==> src/rtl/riscv_pkg.sv <==
// Shared RISC-V pipeline types: datapath width, register address width and
// the MEM/WB and writeback-forwarding payloads.
package riscv_pkg;

    localparam int XLEN       = 32;
    localparam int REG_ADDR_W = 5;

    typedef struct packed {
        logic mem_read;
        logic mem_write;
        logic reg_write;
        logic branch;
    } ctrl_t;

    typedef struct packed {
        logic [XLEN-1:0]       alu_result;
        logic [XLEN-1:0]       mem_data;
        logic [REG_ADDR_W-1:0] rd_addr;
        ctrl_t                 ctrl;
        logic                  valid_mem_wb;
    } mem_wb_reg_t;

    // Writeback forwarding source as seen by the hazard/forwarding unit.
    typedef struct packed {
        logic                  valid;
        logic [REG_ADDR_W-1:0] rd;
        logic [XLEN-1:0]       data;
    } wb_fwd_t;

endpackage

==> src/rtl/wb_stage.sv <==
// Writeback stage: MEM/WB register with stall/flush, writeback mux, register
// file write port, WB forwarding source, retire strobe and instret counter.
module wb_stage
    import riscv_pkg::*;
#(
    parameter int INSTRET_W = 64
) (
    input  logic                  clk,
    input  logic                  reset,
    input  mem_wb_reg_t           mem_wb_in,
    input  logic                  stall,
    input  logic                  flush,
    output logic                  rf_wr_en,
    output logic [REG_ADDR_W-1:0] rf_wr_addr,
    output logic [XLEN-1:0]       rf_wr_data,
    output logic                  fwd_valid,
    output logic [REG_ADDR_W-1:0] fwd_rd,
    output logic [XLEN-1:0]       fwd_data,
    output logic                  retire_valid,
    output logic [REG_ADDR_W-1:0] retire_rd,
    output logic [INSTRET_W-1:0]  instret
);

    mem_wb_reg_t          r_q;
    logic                 done_q;
    logic [INSTRET_W-1:0] instret_q;

    logic [XLEN-1:0] wb_data;
    logic            wr_ok;
    wb_fwd_t         fwd;
    logic            unused_ctrl;

    // Store/branch qualifiers travel with the entry but do not affect writeback.
    assign unused_ctrl = r_q.ctrl.mem_write ^ r_q.ctrl.branch;

    always_comb begin
        wb_data      = r_q.ctrl.mem_read ? r_q.mem_data : r_q.alu_result;
        wr_ok        = r_q.valid_mem_wb & r_q.ctrl.reg_write & (r_q.rd_addr != '0);
        fwd          = '{valid: wr_ok, rd: r_q.rd_addr, data: wb_data};
        // done_q suppresses repeat commits of a held entry; forwarding ignores it.
        rf_wr_en     = wr_ok & ~done_q;
        rf_wr_addr   = r_q.rd_addr;
        rf_wr_data   = wb_data;
        fwd_valid    = fwd.valid;
        fwd_rd       = fwd.rd;
        fwd_data     = fwd.data;
        retire_valid = r_q.valid_mem_wb & ~done_q;
        retire_rd    = wr_ok ? r_q.rd_addr : '0;
        instret      = instret_q;
    end

    always_ff @(posedge clk or posedge reset) begin
        if (reset) begin
            r_q       <= '0;
            done_q    <= 1'b0;
            instret_q <= '0;
        end else begin
            if (retire_valid) begin
                instret_q <= instret_q + INSTRET_W'(1);
            end
            if (flush) begin
                r_q    <= '0;
                done_q <= 1'b0;
            end else if (stall) begin
                done_q <= done_q | retire_valid;
            end else begin
                r_q    <= mem_wb_in;
                done_q <= 1'b0;
            end
        end
    end

endmodule

==> config.mk <==
export PLATFORM = asap7
export DESIGN_NAME = wb_stage
export DESIGN_NICKNAME = d
export VERILOG_FILES = /design/src/rtl/riscv_pkg.sv /design/src/rtl/wb_stage.sv
export SDC_FILE = /design/constraint.sdc
export NUM_CORES = 1
export LEC_CHECK = 0
export BUFFER_PORTS_ARGS = -buffer_cell BUFx2_ASAP7_75t_R
export CAP_MARGIN = 5
export CORE_ASPECT_RATIO = 0.7
export CORE_MARGIN = 0.75
export CORE_UTILIZATION = 33
export CORNER = BC
export CTS_CLUSTER_SIZE = 12
export DETAILED_ROUTE_END_ITERATION = 10
export HOLD_SLACK_MARGIN = 15.0
export PLACE_DENSITY_LB_ADDON = 0.2
export SYNTH_ARGS = -nofsm -noshare
export SYNTH_HDL_FRONTEND = slang
export SYNTH_SLANG_ARGS = --single-unit
==> constraint.sdc <==
# times in ps, capacitances in fF
create_clock -name clk -period 260 [get_ports clk]
set_input_delay 39 -clock clk [delete_from_list [all_inputs] [get_ports clk]]
set_output_delay 39 -clock clk [all_outputs]
set_load 1 [all_outputs]
-- Word-level counts from Yosys, hierarchy flattened
Cells that the tools add are included.
- $add $sub $neg: 1
- eq/ne operators: 1
- mux-type cells: 6
- bitwise operators: 6
- reductions and logical operators: 1
- operator list (kind ; count):
    74-bit two-way mux ; 2
    64-bit by 1-bit adder with 64-bit output, second input constant ; 1
    32-bit two-way mux ; 1
    5-bit two-way mux ; 1
    5-bit nonzero test ; 1
    1-bit AND ; 4
    1-bit two-way mux ; 2
    2-bit by 1-bit != test with 1-bit output, second input constant ; 1
    1-bit NOT ; 1
    1-bit bitwise OR ; 1
- register bits: 137
- input bits: 78
- output and inout port bits: 146

-- Depth between registers and ports, before layout
Gate-level depths: netlist of the first run.
- word-level depth: 5
- gate-level depth with buffers: 6
- depth with buffers taken out: 5

-- Least setup slack after synthesis of the first run
Ideal clock, no wire load.
- kind: register to register
- from: reg instret_q[6] (netlist: instret[6])
- to: reg instret_q[63] (netlist: instret[63])
- library setup time: 15.2 ps
- arrival time: 216.7 ps
- data required time: 244.8 ps
- slack: 28.1 ps
- cell stages (with the launch flop): 6
- path buffers: 0
- clock period less this slack: 231.9 ps
- cells stage by stage: DFFASRHQNx1 -> OR4x2 -> OR5x2 -> OR4x2 -> OR5x1 -> XNOR2x1
- longest elaborated chain between the ends: 1
- RTL lines (item ; RTL line ; text):
    start: declaration ; wb_stage.sv:26 ; logic [INSTRET_W-1:0] instret_q;
    start signal: assignment ; wb_stage.sv:59 ; instret_q <= instret_q + INSTRET_W'(1);
    64-bit by 1-bit adder with 64-bit output ; wb_stage.sv:59 ;
Every way passes these cells.
A chain may end at the register's enable or synchronous reset.

-- Final worst setup path of the first run
- from: reg r_q[4] (netlist name)
- to: out rf_wr_data[24]
- longest elaborated chain between the ends: 1
- RTL lines (item ; RTL line ; text):
    start: declaration ; wb_stage.sv:24 ; mem_wb_reg_t r_q;
    start signal: assignment ; wb_stage.sv:67 ; r_q <= mem_wb_in;
    32-bit two-way mux ; wb_stage.sv:37 ; wb_data = r_q.ctrl.mem_read ? r_q.mem_data : r_q.alu_result;
    end: declaration ; wb_stage.sv:15 ; output logic [XLEN-1:0] rf_wr_data,
Every way passes these cells.

==> results.cfg, run 1 <==
[clock_network]
cts_buffers = 17
htree_levels = 4
cts_tree = built
clk_pin_slew_ps = 11
clk_root_buffer_cell = BUFx8
clock_sinks = 137
clk_path_buf_depth = 2
clock_latency_ps = 61

[layout]
layout_commonest_cell = BUFx2
layout-drive-gt1-share = 0.498
final_area_um2 = 152
diodes = 0
layout.cells.non_filler = 1410
num-nets-final = 1361
syn_to_final_growth_pct = 34.9
final_cell_mix = BUFx2 (352), DFFASRHQNx1 (137), TIEHIx1 (137)

[pwr]
power.density_nw_per_um2 = 13100
vdd_drop_max_v = 0.00673
p_leak_uw = 0.0823

[placement]
placed_area_um2 = 136
hpwl_um = 2080
place.gp.congestion = 0.570
placedCellCount = 1247
port_buffers = 221

[setup_path]
reg2reg_depth = 5
crit_path_start = r_q[4]
cp-endpoint = rf_wr_data[24]
worstSetupPathType = flip-flop to output pin
rr_endpoint = instret[41]
r2r_setup_slack_ps = 9
cp.required_ps = 221
crit_arrival_ps = 213
timing.rr.start = instret[10]
endpoint_kind = output pin
start_kind = flip-flop
cp_max_fo = 40

[yosys]
syn_area_per_cell_um2 = 0.138
syn_inst = 820
yosysTopAreaCell = DFFASRHQNx1
ys_seq_elements = 137
yosysSeqAreaShare = 0.460
netlist_area_um2 = 113
yosys-top-cells-area = DFFASRHQNx1 (46%), AND2x2 (8.6%), XNOR2x2 (8.4%)
synth_top_area_frac = 0.460
ys_types = 21
yosys_warnings = 1

[die]
dieArea_um2 = 400
start_util = 0.332
io_pins = 224
core-area_um2 = 340
die_h_um = 17.0
placementRows = 57
fp.dieW_um = 23.6

[routing]
remaining_drc_errors = 0
drt_iter0_drc = 217
antenna_left = 0
drt-total-wl_um = 2870
vias = 9127
wl_per_cell_um = 2.04
viasPerCell = 6.47
drt_pass1_iterations = 4

[global_routing]
grt_use_total = 0.0875
grt_max_degree = 74
grt_pass1_vias = 8519
grtUsagem2 = 0.216
top_usage_layer = M2
m3_usage = 0.156
grt_pass1_wl_um = 4370
grt_overflow = 0
grt_use_m4 = 0.0339

[sta]
clock_skew_ps = 6.22
max_freq_mhz = 3970
final_hold_viol_count = 0
grt_setup_unrepaired = no
tightest_slew_ps = 117
setup_tns_ps = 0
fin_crit_sh = 0.969
finalSetupViolations = 0
period_needed_ps = 252
slew_viol_final = 0
slew_headroom = 0.633

[outcome]
status = finished clean

[hold_path]
hp-class = input port to flip-flop
hold_path_depth = 4

[job]
cap_violations = 0
[state kept, by name, indices dropped and copies added (netlist names)]
signal and count:
r_q 67, instret 64, done_q 1, fwd_rd 5
[stage by stage]
stage / util / hold WS (ps) / power (uW) / worst slack (ps)
global route: 0.448 / 15.4 / 2060 / 2.17
global placement: 0.399 / 42.7 / 904 / 20.6
detailed placement: 0.399 / 42.4 / 905 / 17.6
floorplan: - / 42.4 / 814 / 28.1
CTS: 0.448 / 15.1 / 2010 / 1.56
finish: 0.448 / 16.5 / 2000 / 8.04
[worst min-delay path by stage]
stage / to / start / slack, ps
global route: r_q[0] / mem_wb_in[0] / 15
detailed placement: instret[63] / instret[63] / 42
global placement: instret[63] / instret[63] / 43
finish: r_q[0] / mem_wb_in[0] / 16
floorplan: instret[63] / instret[63] / 42
CTS: fwd_rd[0] / mem_wb_in[5] / 15
[where the power goes]
group | internal, uW | switching (uW) | leakage, uW
Clock | 651 | 408 | 0.00652
Combinational | 202 | 169 | 0.0617
Sequential | 535 | 30.6 | 0.0142
[cell families (layout without fill, tap and decap cells)]
group / after synthesis / count (layout) / share of synthesized area
buffers and inverters: 182 / 522 / 0.0901
other: 1 / 137 / 0.000388
AOI/OAI and AO/OA: 105 / 105 / 0.0858
xor gates and xnor gates: 64 / 64 / 0.0916
and+or+nand+nor: 331 / 331 / 0.272
DFF: 137 / 137 / 0.460
[critical path, stage by stage (launching register included)]
cell,delay [ps]
DFFASRHQNx1,41
BUFx4,41
NAND2x1,23
OA21x2,19
BUFx2,14
[area by class of cell]
class / instances / area, um^2
multi-input combinational: 500 / 50.7
clock inverter: 13 / 1.14
inverter: 107 / 4.72
timing repair buffer: 383 / 28.7
clock buffer: 19 / 5.66
tap: 114 / 3.32
tie: 137 / 5.99
fill: 1780 / 188
sequential: 137 / 51.9
[layer usage]
metal	vias up	wire (um)	share of wire
M6	0	3	0.0010
M2	4983	1220	0.43
M3	572	1270	0.44
M5	4	115	0.040
M4	171	261	0.091
M1	3397	-	-
M7	-	0	0
[Yosys cell counts, drive strengths merged]
master     number
OR3            34
BUF            75
AND5            1
XNOR2          64
AO21           72
OA21           32
NAND2          33
OR4            63
AND2          111
INV           107
OA211           1
OR2            17
DFFASRHQN     137
NOR2           53
TIEHI           1
OR5            19
[what timing repair did]
action	4_1_cts	5_1_grt
endpoints found under the hold margin	111	0
setup buffers	0	0
setup endpoints to repair	0	6
gates resized for setup	0	2
hold buffers	131	0
Power figures use the tool's default switching activity.
==> inputs of run 2 (changes only) <==
--- a/config.mk
+++ b/config.mk
@@ -7,7 +7,6 @@
 export LEC_CHECK = 0
 export BUFFER_PORTS_ARGS = -buffer_cell BUFx2_ASAP7_75t_R
 export CAP_MARGIN = 5
-export CORE_ASPECT_RATIO = 0.7
 export CORE_MARGIN = 0.75
 export CORE_UTILIZATION = 33
 export CORNER = BC
==> results.cfg, run 2 (synthesized netlist as in run 1, its figures left out) <==
[outcome]
status = finished clean

[sta]
holdWs_ps = 20.3
tightest_slew_ps = 117
slew_viol_final = 0
period_needed_ps = 252
grt_setup_unrepaired = no
fin_crit_sh = 0.970
clock_skew_ps = 3.56
slew_headroom = 0.635
final_hold_viol_count = 0
max_freq_mhz = 3960
finalSetupViolations = 0
setup_tns_ps = 0

[layout]
syn_to_final_growth_pct = 35.3
layout_commonest_cell = BUFx2
layout-drive-gt1-share = 0.505
fill_cells = 1884
final_cell_mix = BUFx2 (371), DFFASRHQNx1 (137), TIEHIx1 (137)
largest_register = r_q
largest_register_ffs = 67
num-nets-final = 1375
diodes = 0

[setup_path]
cp_max_fo = 55
worstSetupPathType = flip-flop to output pin
endpoint_kind = output pin
crit_arrival_ps = 213
cp.required_ps = 221
start_kind = flip-flop

[die]
dieArea_um2 = 400
start_util = 0.333
placementRows = 68
fp.dieW_um = 20.0
core-area_um2 = 339
die_h_um = 20.0
io_pins = 224

[global_routing]
grt_max_degree = 74
grt_pass1_vias = 8830
grt_overflow = 0
grt_use_total = 0.0837
grt_pass1_wl_um = 4330

[clock_network]
clk_pin_slew_ps = 11
clk_root_buffer_cell = BUFx4
cts_tree = built
clock_latency_ps = 63
clk_path_buf_depth = 2
clock_sinks = 137
htree_levels = 4
cts_buffers = 17

[routing]
drt-total-wl_um = 2690
antenna_left = 0
viasPerCell = 6.17
wl_per_cell_um = 1.86
vias = 8913
drt_pass1_iterations = 3
drt_iter0_drc = 173
remaining_drc_errors = 0

[pwr]
finalPower_uw = 1800
power.density_nw_per_um2 = 11800
p_leak_uw = 0.0815
vdd_drop_max_v = 0.00390

[placement]
port_buffers = 221
place.gp.congestion = 0.554
hpwl_um = 1960

[hold_path]
hp-class = input port to asynchronous set/reset pin

[job]
cap_violations = 0
-- run 2: critical path: stages (launching register included) --
cell	delay (ps)
DFFASRHQNx1	45
BUFx10	27
NAND2x1	23
OA21x2	20
BUFx2	14
-- run 2: layer usage --
| metal | vias up | routed length, um | track usage |
|---|---|---|---|
| M1 | 3422 | - | - |
| M2 | 4896 | 1040 | 0.183 |
| M3 | 469 | 1340 | 0.173 |
| M4 | 126 | 233 | 0.0311 |
| M5 | 0 | 81 | 0.0207 |
| M6 | 0 | 0 | 0 |
| M7 | - | 0 | 0 |
-- run 2: repair_timing --
action / 4_1_cts / 5_1_grt
endpoints found under the hold margin: 106 / 0
hold buffers: 146 / 0
setup endpoints to repair: 1 / 37
pin swaps: 0 / 0
setup buffers: 0 / 1
gates resized for setup: 1 / 4
-- run 2: power breakdown --
part | switching, uW | internal (uW) | total [uW]
Sequential | 29.2 | 534 | 564
Combinational | 170 | 210 | 381
Clock | 320 | 537 | 857
Total | 520 | 1280 | 1800
-- run 2: area by class of cell --
type | instances | area (um^2) | share of cell area
sequential | 137 | 51.9 | 0.340
multi-input combinational | 500 | 50.9 | 0.333
clock inverter | 4 | 0.321 | 0.00210
tap | 136 | 3.97 | 0.0260
clock buffer | 27 | 5.00 | 0.0328
timing repair buffer | 397 | 29.9 | 0.196
tie | 137 | 5.99 | 0.0392
inverter | 107 | 4.72 | 0.0309
-- run 2: path summary, 6_finish.rpt --
check                                    from             end  slack, ps  cells past startpoint
worst max-delay path                   r_q[4]  rf_wr_data[14]          8                      4
worst min-delay path                    reset     instret[28]         20                      4
worst max register to register     instret[5]     instret[63]         13                      5
worst min register to register    instret[63]     instret[63]         43                      2
max in group asynchronous               reset         r_q[48]        173                      5
min in group clk                mem_wb_in[52]         r_q[52]         23                      5
-- run 2: stage by stage --
stage	instances	area [um^2]	setup slack, ps	utilization
after floorplan	956	119	28.1	-
after global placement	1267	136	16.7	0.402
after detailed placement	1267	136	16.8	0.402
after CTS	1444	152	5.89	0.450
after global routing	1445	153	1.87	0.450
final	1445	153	7.75	0.450
